==> src/rtl/l1_mem_arb_if.sv <==
// Request/response bundle between the cache-side requesters, the L1 memory
// arbiter and the off-core memory port.
//   req_*       : packed per-requester request strobes and payloads
//   req_ack     : per-requester acceptance pulse
//   rsp_*       : per-requester response pulse plus the shared response line
//   mem_req_*   : single outstanding request towards memory
//   mem_rsp_*   : response from memory
//   hold        : flush sequencer request to stop issuing new grants
//   drained     : arbiter idle, nothing in flight
//   spurious_rsp: sticky flag for a memory response with nothing in flight
// Modport slave is the arbiter; modport master is the surrounding
// environment (requesters, memory and flush sequencer).
interface l1_mem_arb_if #(
    parameter int unsigned NUM_REQ = 3,
    parameter int unsigned ADDR_W  = 32,
    parameter int unsigned DATA_W  = 128,
    parameter int unsigned TAG_W   = 2
);
    localparam int unsigned OP_W = 5;

    logic [NUM_REQ-1:0]        req_valid;
    logic [NUM_REQ*ADDR_W-1:0] req_addr;
    logic [NUM_REQ*DATA_W-1:0] req_store_data;
    logic [NUM_REQ*TAG_W-1:0]  req_tag;
    logic [NUM_REQ*OP_W-1:0]   req_opcode;
    logic [NUM_REQ-1:0]        req_ack;

    logic [NUM_REQ-1:0]        rsp_valid;
    logic [DATA_W-1:0]         rsp_load_data;
    logic [TAG_W-1:0]          rsp_tag;
    logic [OP_W-1:0]           rsp_opcode;

    logic                      mem_req_valid;
    logic [ADDR_W-1:0]         mem_req_addr;
    logic [DATA_W-1:0]         mem_req_store_data;
    logic [TAG_W-1:0]          mem_req_tag;
    logic [OP_W-1:0]           mem_req_opcode;
    logic [1:0]                mem_req_src;
    logic                      mem_req_ack;

    logic                      mem_rsp_valid;
    logic [DATA_W-1:0]         mem_rsp_load_data;
    logic [TAG_W-1:0]          mem_rsp_tag;
    logic [OP_W-1:0]           mem_rsp_opcode;

    logic                      hold;
    logic                      drained;
    logic                      spurious_rsp;

    modport slave (
        input  req_valid, req_addr, req_store_data, req_tag, req_opcode,
        output req_ack,
        output rsp_valid, rsp_load_data, rsp_tag, rsp_opcode,
        output mem_req_valid, mem_req_addr, mem_req_store_data, mem_req_tag,
        output mem_req_opcode, mem_req_src,
        input  mem_req_ack,
        input  mem_rsp_valid, mem_rsp_load_data, mem_rsp_tag, mem_rsp_opcode,
        input  hold,
        output drained, spurious_rsp
    );

    modport master (
        output req_valid, req_addr, req_store_data, req_tag, req_opcode,
        input  req_ack,
        input  rsp_valid, rsp_load_data, rsp_tag, rsp_opcode,
        input  mem_req_valid, mem_req_addr, mem_req_store_data, mem_req_tag,
        input  mem_req_opcode, mem_req_src,
        output mem_req_ack,
        output mem_rsp_valid, mem_rsp_load_data, mem_rsp_tag, mem_rsp_opcode,
        output hold,
        input  drained, spurious_rsp
    );
endinterface

==> src/rtl/l1_mem_arb.sv <==
// Round-robin arbiter for the shared off-core memory port. Up to NUM_REQ
// requesters (0 = L1D, 1 = L1I, 2 = spare) post requests; one transaction is
// kept outstanding and its line-sized response is routed back to the owner.
// Ports:
//   clk     : clock
//   reset_n : asynchronous active-low reset
//   bus     : l1_mem_arb_if.slave (requests, responses, memory port,
//             hold/drained handshake, spurious response flag)
module l1_mem_arb #(
    parameter int unsigned NUM_REQ = 3,
    parameter int unsigned ADDR_W  = 32,
    parameter int unsigned DATA_W  = 128,
    parameter int unsigned TAG_W   = 2
) (
    input  logic        clk,
    input  logic        reset_n,
    l1_mem_arb_if.slave bus
);
    localparam int unsigned OP_W  = 5;
    localparam int unsigned IDX_W = 2;

    typedef enum logic [1:0] {
        IDLE     = 2'd0,
        REQ      = 2'd1,
        WAIT_RSP = 2'd2
    } state_t;

    state_t              r_state,          w_state_nxt;
    logic [NUM_REQ-1:0]  r_pending,        w_pending_nxt;
    logic [IDX_W-1:0]    r_last_gnt,       w_last_gnt_nxt;
    logic [IDX_W-1:0]    r_gnt,            w_gnt_nxt;
    logic [NUM_REQ-1:0]  r_req_ack,        w_req_ack_nxt;
    logic [NUM_REQ-1:0]  r_rsp_valid,      w_rsp_valid_nxt;
    logic [DATA_W-1:0]   r_rsp_load_data,  w_rsp_load_data_nxt;
    logic [TAG_W-1:0]    r_rsp_tag,        w_rsp_tag_nxt;
    logic [OP_W-1:0]     r_rsp_opcode,     w_rsp_opcode_nxt;
    logic                r_mem_req_valid,  w_mem_req_valid_nxt;
    logic [ADDR_W-1:0]   r_mem_req_addr,   w_mem_req_addr_nxt;
    logic [DATA_W-1:0]   r_mem_req_data,   w_mem_req_data_nxt;
    logic [TAG_W-1:0]    r_mem_req_tag,    w_mem_req_tag_nxt;
    logic [OP_W-1:0]     r_mem_req_opcode, w_mem_req_opcode_nxt;
    logic                r_drained,        w_drained_nxt;
    logic                r_spurious,       w_spurious_nxt;

    // Unpacked views of the per-requester payloads
    logic [ADDR_W-1:0] w_req_addr [NUM_REQ];
    logic [DATA_W-1:0] w_req_data [NUM_REQ];
    logic [TAG_W-1:0]  w_req_tag  [NUM_REQ];
    logic [OP_W-1:0]   w_req_op   [NUM_REQ];

    for (genvar g = 0; g < NUM_REQ; g++) begin : g_unpack
        assign w_req_addr[g] = bus.req_addr[g*ADDR_W +: ADDR_W];
        assign w_req_data[g] = bus.req_store_data[g*DATA_W +: DATA_W];
        assign w_req_tag[g]  = bus.req_tag[g*TAG_W +: TAG_W];
        assign w_req_op[g]   = bus.req_opcode[g*OP_W +: OP_W];
    end

    // Round-robin pick: first requester above last_gnt, wrapping
    logic [NUM_REQ-1:0] w_req;
    logic [IDX_W-1:0]   w_idx;
    logic [IDX_W-1:0]   w_sel;
    logic               w_sel_vld;

    always_comb begin
        w_req     = r_pending | bus.req_valid;
        w_idx     = '0;
        w_sel     = '0;
        w_sel_vld = 1'b0;
        for (int unsigned k = 1; k <= NUM_REQ; k++) begin
            w_idx = IDX_W'((32'(r_last_gnt) + k) % NUM_REQ);
            if (!w_sel_vld && w_req[w_idx]) begin
                w_sel     = w_idx;
                w_sel_vld = 1'b1;
            end
        end
    end

    // State and output registers
    always_ff @(posedge clk or negedge reset_n) begin
        if (!reset_n) begin
            r_state          <= IDLE;
            r_pending        <= '0;
            r_last_gnt       <= IDX_W'(NUM_REQ - 1);
            r_gnt            <= '0;
            r_req_ack        <= '0;
            r_rsp_valid      <= '0;
            r_rsp_load_data  <= '0;
            r_rsp_tag        <= '0;
            r_rsp_opcode     <= '0;
            r_mem_req_valid  <= 1'b0;
            r_mem_req_addr   <= '0;
            r_mem_req_data   <= '0;
            r_mem_req_tag    <= '0;
            r_mem_req_opcode <= '0;
            r_drained        <= 1'b1;
            r_spurious       <= 1'b0;
        end else begin
            r_state          <= w_state_nxt;
            r_pending        <= w_pending_nxt;
            r_last_gnt       <= w_last_gnt_nxt;
            r_gnt            <= w_gnt_nxt;
            r_req_ack        <= w_req_ack_nxt;
            r_rsp_valid      <= w_rsp_valid_nxt;
            r_rsp_load_data  <= w_rsp_load_data_nxt;
            r_rsp_tag        <= w_rsp_tag_nxt;
            r_rsp_opcode     <= w_rsp_opcode_nxt;
            r_mem_req_valid  <= w_mem_req_valid_nxt;
            r_mem_req_addr   <= w_mem_req_addr_nxt;
            r_mem_req_data   <= w_mem_req_data_nxt;
            r_mem_req_tag    <= w_mem_req_tag_nxt;
            r_mem_req_opcode <= w_mem_req_opcode_nxt;
            r_drained        <= w_drained_nxt;
            r_spurious       <= w_spurious_nxt;
        end
    end

    // Next-state and output logic
    logic [NUM_REQ-1:0] w_clr;

    always_comb begin
        w_state_nxt          = r_state;
        w_clr                = '0;
        w_last_gnt_nxt       = r_last_gnt;
        w_gnt_nxt            = r_gnt;
        w_req_ack_nxt        = '0;
        w_rsp_valid_nxt      = '0;
        w_rsp_load_data_nxt  = r_rsp_load_data;
        w_rsp_tag_nxt        = r_rsp_tag;
        w_rsp_opcode_nxt     = r_rsp_opcode;
        w_mem_req_valid_nxt  = r_mem_req_valid;
        w_mem_req_addr_nxt   = r_mem_req_addr;
        w_mem_req_data_nxt   = r_mem_req_data;
        w_mem_req_tag_nxt    = r_mem_req_tag;
        w_mem_req_opcode_nxt = r_mem_req_opcode;
        w_spurious_nxt       = r_spurious;

        unique case (r_state)
            IDLE: begin
                if (bus.mem_rsp_valid) begin
                    w_spurious_nxt = 1'b1;
                end
                if (!bus.hold && w_sel_vld) begin
                    w_gnt_nxt            = w_sel;
                    w_mem_req_valid_nxt  = 1'b1;
                    w_mem_req_addr_nxt   = w_req_addr[w_sel];
                    w_mem_req_data_nxt   = w_req_data[w_sel];
                    w_mem_req_tag_nxt    = w_req_tag[w_sel];
                    w_mem_req_opcode_nxt = w_req_op[w_sel];
                    w_state_nxt          = REQ;
                end
            end
            REQ: begin
                if (bus.mem_req_ack) begin
                    w_mem_req_valid_nxt  = 1'b0;
                    w_req_ack_nxt[r_gnt] = 1'b1;
                    w_clr[r_gnt]         = 1'b1;
                    w_last_gnt_nxt       = r_gnt;
                    // A response alongside the ack completes the transaction at once
                    if (bus.mem_rsp_valid) begin
                        w_rsp_valid_nxt[r_gnt] = 1'b1;
                        w_rsp_load_data_nxt    = bus.mem_rsp_load_data;
                        w_rsp_tag_nxt          = bus.mem_rsp_tag;
                        w_rsp_opcode_nxt       = bus.mem_rsp_opcode;
                        w_state_nxt            = IDLE;
                    end else begin
                        w_state_nxt = WAIT_RSP;
                    end
                end else if (bus.mem_rsp_valid) begin
                    w_spurious_nxt = 1'b1;
                end
            end
            WAIT_RSP: begin
                if (bus.mem_rsp_valid) begin
                    w_rsp_valid_nxt[r_gnt] = 1'b1;
                    w_rsp_load_data_nxt    = bus.mem_rsp_load_data;
                    w_rsp_tag_nxt          = bus.mem_rsp_tag;
                    w_rsp_opcode_nxt       = bus.mem_rsp_opcode;
                    w_state_nxt            = IDLE;
                end
            end
            default: begin
                w_state_nxt = IDLE;
            end
        endcase

        // A new strobe wins over the ack clear so back-to-back requests queue
        w_pending_nxt = bus.req_valid | (r_pending & ~w_clr);
        w_drained_nxt = (w_state_nxt == IDLE);
    end

    assign bus.req_ack            = r_req_ack;
    assign bus.rsp_valid          = r_rsp_valid;
    assign bus.rsp_load_data      = r_rsp_load_data;
    assign bus.rsp_tag            = r_rsp_tag;
    assign bus.rsp_opcode         = r_rsp_opcode;
    assign bus.mem_req_valid      = r_mem_req_valid;
    assign bus.mem_req_addr       = r_mem_req_addr;
    assign bus.mem_req_store_data = r_mem_req_data;
    assign bus.mem_req_tag        = r_mem_req_tag;
    assign bus.mem_req_opcode     = r_mem_req_opcode;
    assign bus.mem_req_src        = r_gnt;
    assign bus.drained            = r_drained;
    assign bus.spurious_rsp       = r_spurious;

endmodule
==> src/flat_wrapper.sv <==
// flat-port wrapper written by rule: the top's interface ports become plain ports
module l1_mem_arb_flat 
#(
    parameter int unsigned NUM_REQ = 3,
    parameter int unsigned ADDR_W  = 32,
    parameter int unsigned DATA_W  = 128,
    parameter int unsigned TAG_W   = 2
)
  (clk, reset_n, bus_req_valid, bus_req_addr, bus_req_store_data, bus_req_tag, bus_req_opcode, bus_req_ack, bus_rsp_valid, bus_rsp_load_data, bus_rsp_tag, bus_rsp_opcode, bus_mem_req_valid, bus_mem_req_addr, bus_mem_req_store_data, bus_mem_req_tag, bus_mem_req_opcode, bus_mem_req_src, bus_mem_req_ack, bus_mem_rsp_valid, bus_mem_rsp_load_data, bus_mem_rsp_tag, bus_mem_rsp_opcode, bus_hold, bus_drained, bus_spurious_rsp);
  l1_mem_arb_if #(.NUM_REQ(NUM_REQ), .ADDR_W(ADDR_W), .DATA_W(DATA_W), .TAG_W(TAG_W)) bus_i ();
  input  logic clk;
  input  logic reset_n;
  input wire logic [$bits(bus_i.req_valid)-1:0] bus_req_valid;
  input wire logic [$bits(bus_i.req_addr)-1:0] bus_req_addr;
  input wire logic [$bits(bus_i.req_store_data)-1:0] bus_req_store_data;
  input wire logic [$bits(bus_i.req_tag)-1:0] bus_req_tag;
  input wire logic [$bits(bus_i.req_opcode)-1:0] bus_req_opcode;
  output wire logic [$bits(bus_i.req_ack)-1:0] bus_req_ack;
  output wire logic [$bits(bus_i.rsp_valid)-1:0] bus_rsp_valid;
  output wire logic [$bits(bus_i.rsp_load_data)-1:0] bus_rsp_load_data;
  output wire logic [$bits(bus_i.rsp_tag)-1:0] bus_rsp_tag;
  output wire logic [$bits(bus_i.rsp_opcode)-1:0] bus_rsp_opcode;
  output wire logic [$bits(bus_i.mem_req_valid)-1:0] bus_mem_req_valid;
  output wire logic [$bits(bus_i.mem_req_addr)-1:0] bus_mem_req_addr;
  output wire logic [$bits(bus_i.mem_req_store_data)-1:0] bus_mem_req_store_data;
  output wire logic [$bits(bus_i.mem_req_tag)-1:0] bus_mem_req_tag;
  output wire logic [$bits(bus_i.mem_req_opcode)-1:0] bus_mem_req_opcode;
  output wire logic [$bits(bus_i.mem_req_src)-1:0] bus_mem_req_src;
  input wire logic [$bits(bus_i.mem_req_ack)-1:0] bus_mem_req_ack;
  input wire logic [$bits(bus_i.mem_rsp_valid)-1:0] bus_mem_rsp_valid;
  input wire logic [$bits(bus_i.mem_rsp_load_data)-1:0] bus_mem_rsp_load_data;
  input wire logic [$bits(bus_i.mem_rsp_tag)-1:0] bus_mem_rsp_tag;
  input wire logic [$bits(bus_i.mem_rsp_opcode)-1:0] bus_mem_rsp_opcode;
  input wire logic [$bits(bus_i.hold)-1:0] bus_hold;
  output wire logic [$bits(bus_i.drained)-1:0] bus_drained;
  output wire logic [$bits(bus_i.spurious_rsp)-1:0] bus_spurious_rsp;
  assign bus_i.req_valid = bus_req_valid;
  assign bus_i.req_addr = bus_req_addr;
  assign bus_i.req_store_data = bus_req_store_data;
  assign bus_i.req_tag = bus_req_tag;
  assign bus_i.req_opcode = bus_req_opcode;
  assign bus_req_ack = bus_i.req_ack;
  assign bus_rsp_valid = bus_i.rsp_valid;
  assign bus_rsp_load_data = bus_i.rsp_load_data;
  assign bus_rsp_tag = bus_i.rsp_tag;
  assign bus_rsp_opcode = bus_i.rsp_opcode;
  assign bus_mem_req_valid = bus_i.mem_req_valid;
  assign bus_mem_req_addr = bus_i.mem_req_addr;
  assign bus_mem_req_store_data = bus_i.mem_req_store_data;
  assign bus_mem_req_tag = bus_i.mem_req_tag;
  assign bus_mem_req_opcode = bus_i.mem_req_opcode;
  assign bus_mem_req_src = bus_i.mem_req_src;
  assign bus_i.mem_req_ack = bus_mem_req_ack;
  assign bus_i.mem_rsp_valid = bus_mem_rsp_valid;
  assign bus_i.mem_rsp_load_data = bus_mem_rsp_load_data;
  assign bus_i.mem_rsp_tag = bus_mem_rsp_tag;
  assign bus_i.mem_rsp_opcode = bus_mem_rsp_opcode;
  assign bus_i.hold = bus_hold;
  assign bus_drained = bus_i.drained;
  assign bus_spurious_rsp = bus_i.spurious_rsp;
  l1_mem_arb #(.NUM_REQ(NUM_REQ), .ADDR_W(ADDR_W), .DATA_W(DATA_W), .TAG_W(TAG_W)) u_core (.clk(clk), .reset_n(reset_n), .bus(bus_i));
endmodule
==> config.mk <==
export PLATFORM = ihp-sg13g2
export DESIGN_NAME = l1_mem_arb_flat
export DESIGN_NICKNAME = d
export VERILOG_FILES = /design/src/rtl/l1_mem_arb_if.sv /design/src/rtl/l1_mem_arb.sv /design/src/flat_wrapper.sv
export SDC_FILE = /design/constraint.sdc
export NUM_CORES = 1
export LEC_CHECK = 0
export ABC_AREA = 1
export BUFFER_PORTS_ARGS = -buffer_cell sg13g2_buf_2
export CAP_MARGIN = 10
export CELL_PAD_IN_SITES_DETAIL_PLACEMENT = 1
export CELL_PAD_IN_SITES_GLOBAL_PLACEMENT = 1
export CORE_AREA = 18 18 318 321
export CTS_CLUSTER_DIAMETER = 60
export CTS_CLUSTER_SIZE = 5
export DETAILED_ROUTE_END_ITERATION = 6
export DIE_AREA = 0 0 336 339
export HOLD_SLACK_MARGIN = 0.06
export PLACE_DENSITY = 0.79
export SLEW_MARGIN = 20
export SYNTH_ARGS = -nofsm -noshare
export SYNTH_HDL_FRONTEND = slang
export SYNTH_SLANG_ARGS = --single-unit
==> constraint.sdc <==
create_clock -name clk -period 2.1 [get_ports clk]
set_clock_uncertainty 0.15 [all_clocks]
set_input_delay 0.21 -clock clk [delete_from_list [all_inputs] [get_ports clk]]
set_output_delay 0.21 -clock clk [all_outputs]
set_load 0.03 [all_outputs]
# Word-level counts from Yosys, hierarchy flattened
# Cells that the tools add are included.
# totals
output_inout_bits	313
word_cells	105
register_bits	320
in_bits	644
# classes
n_mux	51
add_sub_neg	3
bitwise_logic	5
div_mod_pow	3
eq_ne	5
order_cmp	6
reduce_logical	16
# ops
cell	count
two-way mux 128 bit	4
binary-select mux 128 bit (select 2 bit)	1
one-hot mux 128 bit (2 select lines)	1
remainder unit 32 x 2 -> 32 bit (second input constant)	3
binary-select mux 32 bit (select 2 bit)	1
two-way mux 32 bit	2
two-way mux 2 bit	11
two-way mux 5 bit	4
< comparator 2 x 3 -> 1 bit (second input constant)	4
two-way mux 3 bit	4
two-way mux 1 bit	11
binary-select mux 5 bit (select 2 bit)	1
one-hot mux 5 bit (2 select lines)	1
AND reduction 2 bit	4
adder 2 x 2 -> 3 bit (second input constant)	2
binary-select mux 1 bit (select 2 bit)	3
OR 3 bit	2
one-hot mux 2 bit (3 select lines)	1
one-hot mux 3 bit (2 select lines)	1
binary-select mux 2 bit (select 2 bit)	1
logical AND 1 bit	4
logical NOT 2 bit	2
!= test 2 bit (second input constant)	2
one-hot mux 1 bit (2 select lines)	2
14 further kinds	17

# Depth between registers and ports, before layout
# depth
word_depth	15
mapped_depth	17

# Worst setup path before layout
# No wires, ideal clock.
# synth_timing
kind	reg2reg
startpoint	register u_core.r_last_gnt[1]
endpoint	register u_core.r_mem_req_opcode[4], in the netlist u_core.bus.mem_req_opcode[4]
setup_ns	0.117
t_required_ns	1.833
path_stages_with_launch	15
arrival_time_ns	1.243
slack_ns	0.591
cell_sequence	dfrbpq_1 buf_8 xor2_1 nand2_1 nand2_2 nor2_2 a21oi_2 inv_2 buf_8 nor2_2 buf_8 buf_16 buf_16 nand3_1 nand2_1
# synth_between
elab_chain_len	15
# synth_lines
item	line	rtl
from (decl)	l1_mem_arb.sv:30	logic [IDX_W-1:0] r_last_gnt, w_last_gnt_nxt;
from (signal assigned)	l1_mem_arb.sv:83	r_last_gnt <= IDX_W'(NUM_REQ - 1);
from (signal assigned)	l1_mem_arb.sv:100	r_last_gnt <= w_last_gnt_nxt;
adder 2 x 1 -> 3 bit	l1_mem_arb.sv:70	w_idx = IDX_W'((32'(r_last_gnt) + k) % NUM_REQ);
remainder unit 32 x 2 -> 32 bit	l1_mem_arb.sv:70	
binary-select mux 1 bit (select 2 bit)	l1_mem_arb.sv:71	if (!w_sel_vld && w_req[w_idx]) begin
two-way mux 1 bit (implied by the code)	l1_mem_arb.sv:71	
two-way mux 1 bit	l1_mem_arb.sv:71	
logical NOT 1 bit	l1_mem_arb.sv:71	
logical AND 1 bit	l1_mem_arb.sv:71	
two-way mux 1 bit	l1_mem_arb.sv:71	
logical NOT 1 bit	l1_mem_arb.sv:71	
logical AND 1 bit	l1_mem_arb.sv:71	
two-way mux 2 bit	l1_mem_arb.sv:71	
inverter 2 -> 3 bit (implied by the code)	l1_mem_arb.sv:148	w_mem_req_opcode_nxt = w_req_op[w_sel];
binary-select mux 5 bit (select 2 bit)	l1_mem_arb.sv:148	
two-way mux 5 bit (implied by the code) (2 in series)	l1_mem_arb.sv:148	
to (signal assigned)	l1_mem_arb.sv:111	r_mem_req_opcode <= w_mem_req_opcode_nxt;
to (decl)	l1_mem_arb.sv:41	logic [OP_W-1:0] r_mem_req_opcode, w_mem_req_opcode_nxt;
# Parallel ways exist; a longest one is shown, timed or not. The select of a mux whose other input is x is not followed.
# A chain may end at the register's enable or synchronous reset.

# Worst setup path after layout
# layout_timing
startpoint	input bus_req_valid[2]
endpoint	register u_core.r_mem_req_addr[28], in the netlist u_core.bus.mem_req_addr[28]
# layout_between
elab_chain_len	14
# layout_lines
item	line	rtl
from (decl)	flat_wrapper.sv:13	input wire logic [$bits(bus_i.req_valid)-1:0] bus_req_valid;
OR 3 bit (*)	l1_mem_arb.sv:65	w_req = r_pending | bus.req_valid;
binary-select mux 1 bit (select 2 bit)	l1_mem_arb.sv:71	
two-way mux 1 bit (implied by the code)	l1_mem_arb.sv:71	
two-way mux 1 bit	l1_mem_arb.sv:71	
logical NOT 1 bit	l1_mem_arb.sv:71	
logical AND 1 bit	l1_mem_arb.sv:71	
two-way mux 1 bit	l1_mem_arb.sv:71	
logical NOT 1 bit	l1_mem_arb.sv:71	
logical AND 1 bit	l1_mem_arb.sv:71	
two-way mux 2 bit	l1_mem_arb.sv:71	
inverter 2 -> 3 bit (implied by the code)	l1_mem_arb.sv:145	w_mem_req_addr_nxt = w_req_addr[w_sel];
binary-select mux 32 bit (select 2 bit)	l1_mem_arb.sv:145	
two-way mux 32 bit (implied by the code) (2 in series)	l1_mem_arb.sv:145	
to (signal assigned)	l1_mem_arb.sv:108	r_mem_req_addr <= w_mem_req_addr_nxt;
to (decl)	l1_mem_arb.sv:38	logic [ADDR_W-1:0] r_mem_req_addr, w_mem_req_addr_nxt;
# Mark *: on every way between the ends. The rest lies on a longest branch, timed or not. The select of a mux whose other input is x is not followed.

==> flow_summary.toml <==
[outcome]
outcome = "complete, but fails checks"
violations = "fanout limit"

[placed_design]
dp_hpwl_um = 107000
place_congestion = 0.641
portBuffers = 956
dpl.cell_count = 3119
pre_cts_ws_ns = 0.0540

[floorplanning]
core_area_mm2 = 0.0894
die_h_um = 339
num_rows = 79
die_area_mm2 = 0.114
tap_cells = 0
die_w_um = 336
initial_utilization = 0.358
boundaryPins = 957

[setup_path]
crit_path_max_incr_delay_ns = 0.41
cp-start-kind = "primary input"
critPathMaxFanout = 8
worstRegToRegCells = 14
rrSetupSlack_ns = 0.05
cp.depth = 16
crit_slowest_cell = "dlygate4sd3_1"
path_cells = "dlygate4sd3_1 -> nor2_2 -> nor2_2 -> inv_1 -> nand2_1 -> nor2_1 -> nand2_1 -> nor2_1 -> nor2_2 -> buf_8 -> buf_8 -> buf_2 -> buf_1 -> nand3_1 -> nand3_1 -> nand2_1"
cp_top_family = "buffers and inverters"
path_class = "in -> reg"
crit_path_end_kind = "flip-flop"
crit_arrival_ns = 2.13
cp_num_buf_inv = 6
cp.required_ns = 2.13

[power_and_ir_drop]
comb_power_share = 0.417
power-per-cell-area_mw_per_mm2 = 739
power.internal_mw = 25.4
finalPower_mw = 41.1
p_sw_frac = 0.382
cellLeakagePower_nw = 2240
power_frac_seq = 0.345
switchingPower_mw = 15.7
ir_drop_uv = 19700
p_clk_frac = 0.238

[cells_and_area]
fill_cells = 5841
area_delta_synth_final_pct = 74.0
fin_nets = 4466
layout_commonest_cell = "buf_2"
drive_gt1_frac = 0.311
fin_util = 0.622
final_cell_mix = "buf_2 (1034), dlygate4sd3_1 (615), nand2_1 (347)"
final_cells = 3848

[grt]
grt_pass1_wl_um = 255000
grt_max_degree = 17
grt_busiest_layer = "Metal2"
grt_pass1_vias = 24800
grt_use_total = 0.208
grt-ovfl-total = 0
grt.metal3_usage = 0.285
grt_util_metal2 = 0.513
antenna_found_initial = 12
gr-usage-metal4 = 0.0609

[timing]
drv_fanout = 1
slew_violations = 0
slew_headroom = 0.846
worst_slack_ns = 0.00304
finalCriticalPeriod_ns = 2.10
setup_violations = 0
fmax_ghz = 0.477
worst_pin_slew_ns = 0.386
hold_viol = 0
finalSetupTns_ns = 0
fin_crit_sh = 0.999

[synth]
synth_top_area_frac = 0.490
yosys-top-cells-area = "dfrbpq_1 (49%), nand3_1 (9.6%), nor2b_1 (9.5%)"
synth_top_area_cell = "dfrbpq_1"
synthesis.nets = 2656
yosys_warnings = 1
ys_ff_latch = 320
syn_area_mm2 = 0.0320
avgSynthCellArea_um2 = 15.9
syn_inst = 2012
yosysUniqueCellTypes = 24
yosysSeqAreaShare = 0.490

[clocking]
ctsHtreeMaxLevel = 4
cts_tree = "done"
clk_latency_ns = 0.31
clockRootBuffer = "buf_16"
clock_path_buffers = 3
numCtsBuffers = 84
clock-sinks = 320
path_clk_slew_ns = 0.02

[drt]
vias = 26100
first_pass_iters = 5
wl_metal3_um = 76000
metal4_length_um = 27200
avgViaCountPerCell = 6.78
routedWlPerCell_um = 51.4
drt_iter0_markers = 3254
wl_metal2_um = 93600
ant_nets = 0
drcViolationCount = 0
wl_um = 198000

[run]
cap_viol_max_count = 0

[worst_hold_path]
hold_depth = 5
hp-class = "in -> reg"
cell type report:
type	count	area, µm²	share of cell area
clock buffer	99	4450	0.0799
inverter	188	1030	0.0185
multi-input combinational	1369	13100	0.235
clock inverter	6	38.1	0.000685
sequential	320	15700	0.282
timing repair buffer	1859	21400	0.384
antenna	7	38.1	0.000685
synth_stat cells (all sizes together):
master / n
nand2: 356
nand3: 340
nor2b: 334
dfrbpq: 320
inv: 188
nand2b: 168
buf: 135
mux2: 135
nor2: 17
nor3: 6
o21ai: 5
a21oi: 4
a21o: 1
nand3b: 1
nand4: 1
xor2: 1
power by group through the flow:
stage	sequential, mW	clock, mW	combinational, mW
after global placement	13.5	0	13.6
after global routing	14.3	9.93	17.8
after CTS	13.7	9.37	15.0
after detailed placement	13.6	0	14.0
final	14.2	9.78	17.1
after floorplan	15.9	0	6.81
metrics by stage:
stage | instance area, µm² | hold slack, ns
after floorplan | 32000 | 0.142
after global placement | 40800 | 0.127
after detailed placement | 40800 | 0.128
after CTS | 55400 | 0.0603
after global routing | 55600 | 0.0318
final | 55600 | 0.0515
routing by layer:
metal,vias up,share of wire
Metal2,13400,0.47
Metal5,-,0.0053
Metal4,93,0.14
Metal1,10200,-
Metal3,2416,0.38
state kept, by name, indices dropped and copies added, names as in the netlist, 2 cells and up:
name                           count
u_core.bus.rsp_opcode              5
u_core.r_last_gnt                  2
u_core.bus.mem_req_addr           32
u_core.bus.mem_req_store_data    128
u_core.bus.mem_req_opcode          5
u_core.r_state                     2
u_core.bus.rsp_load_data         128
u_core.bus.mem_req_src             2
u_core.bus.rsp_tag                 2
u_core.bus.rsp_valid               3
u_core.bus.mem_req_tag             2
u_core.bus.req_ack                 3
u_core.r_pending                   3
final timing paths:
path	from	end
max	bus_req_valid[2]	u_core.bus.mem_req_addr[28]$_DFFE_PN0P_
min	bus_req_store_data[103]	u_core.bus.mem_req_store_data[103]$_DFFE_PN0P_
max reg2reg	u_core.r_last_gnt[1]$_DFFE_PN1P_	u_core.bus.mem_req_addr[28]$_DFFE_PN0P_
min reg2reg	u_core.bus.mem_req_valid$_DFFE_PN0P_	u_core.bus.mem_req_valid$_DFFE_PN0P_
max in group asynchronous	reset_n	u_core.bus.mem_req_addr[17]$_DFFE_PN0P_
min in group asynchronous	reset_n	u_core.bus.mem_req_store_data[103]$_DFFE_PN0P_
timing repair:
action,CTS,global route
setup buffers,0,4
endpoints found under the setup margin,0,157
resized for setup,0,77
hold buffers,616,1
hold endpoints to repair,310,1
worst reg2reg max path, stage delays in order (launching register included):
cell	delay (ns)
dfrbpq_1	0.22
nand2_2	0.09
inv_2	0.05
nor3_1	0.19
nor2_1	0.08
nand2_1	0.04
nor2_1	0.05
nor2_2	0.11
buf_8	0.12
buf_8	0.09
buf_2	0.15
buf_1	0.19
nand3_1	0.12
nand3_1	0.09
nand2_1	0.15
cell families (layout without fill, tap and decap cells):
logic type | after synthesis | after routing | share of synthesized area
AOI/OAI and AO/OA | 10 | 10 | 0.00312
xor gates and xnor gates | 1 | 1 | 0.000454
buffers and inverters | 323 | 2152 | 0.103
DFF | 320 | 320 | 0.490
muxes | 135 | 135 | 0.0766
other | 0 | 7 | 0
and+or+nand+nor | 1223 | 1223 | 0.327
Power figures use the tool's default switching activity.
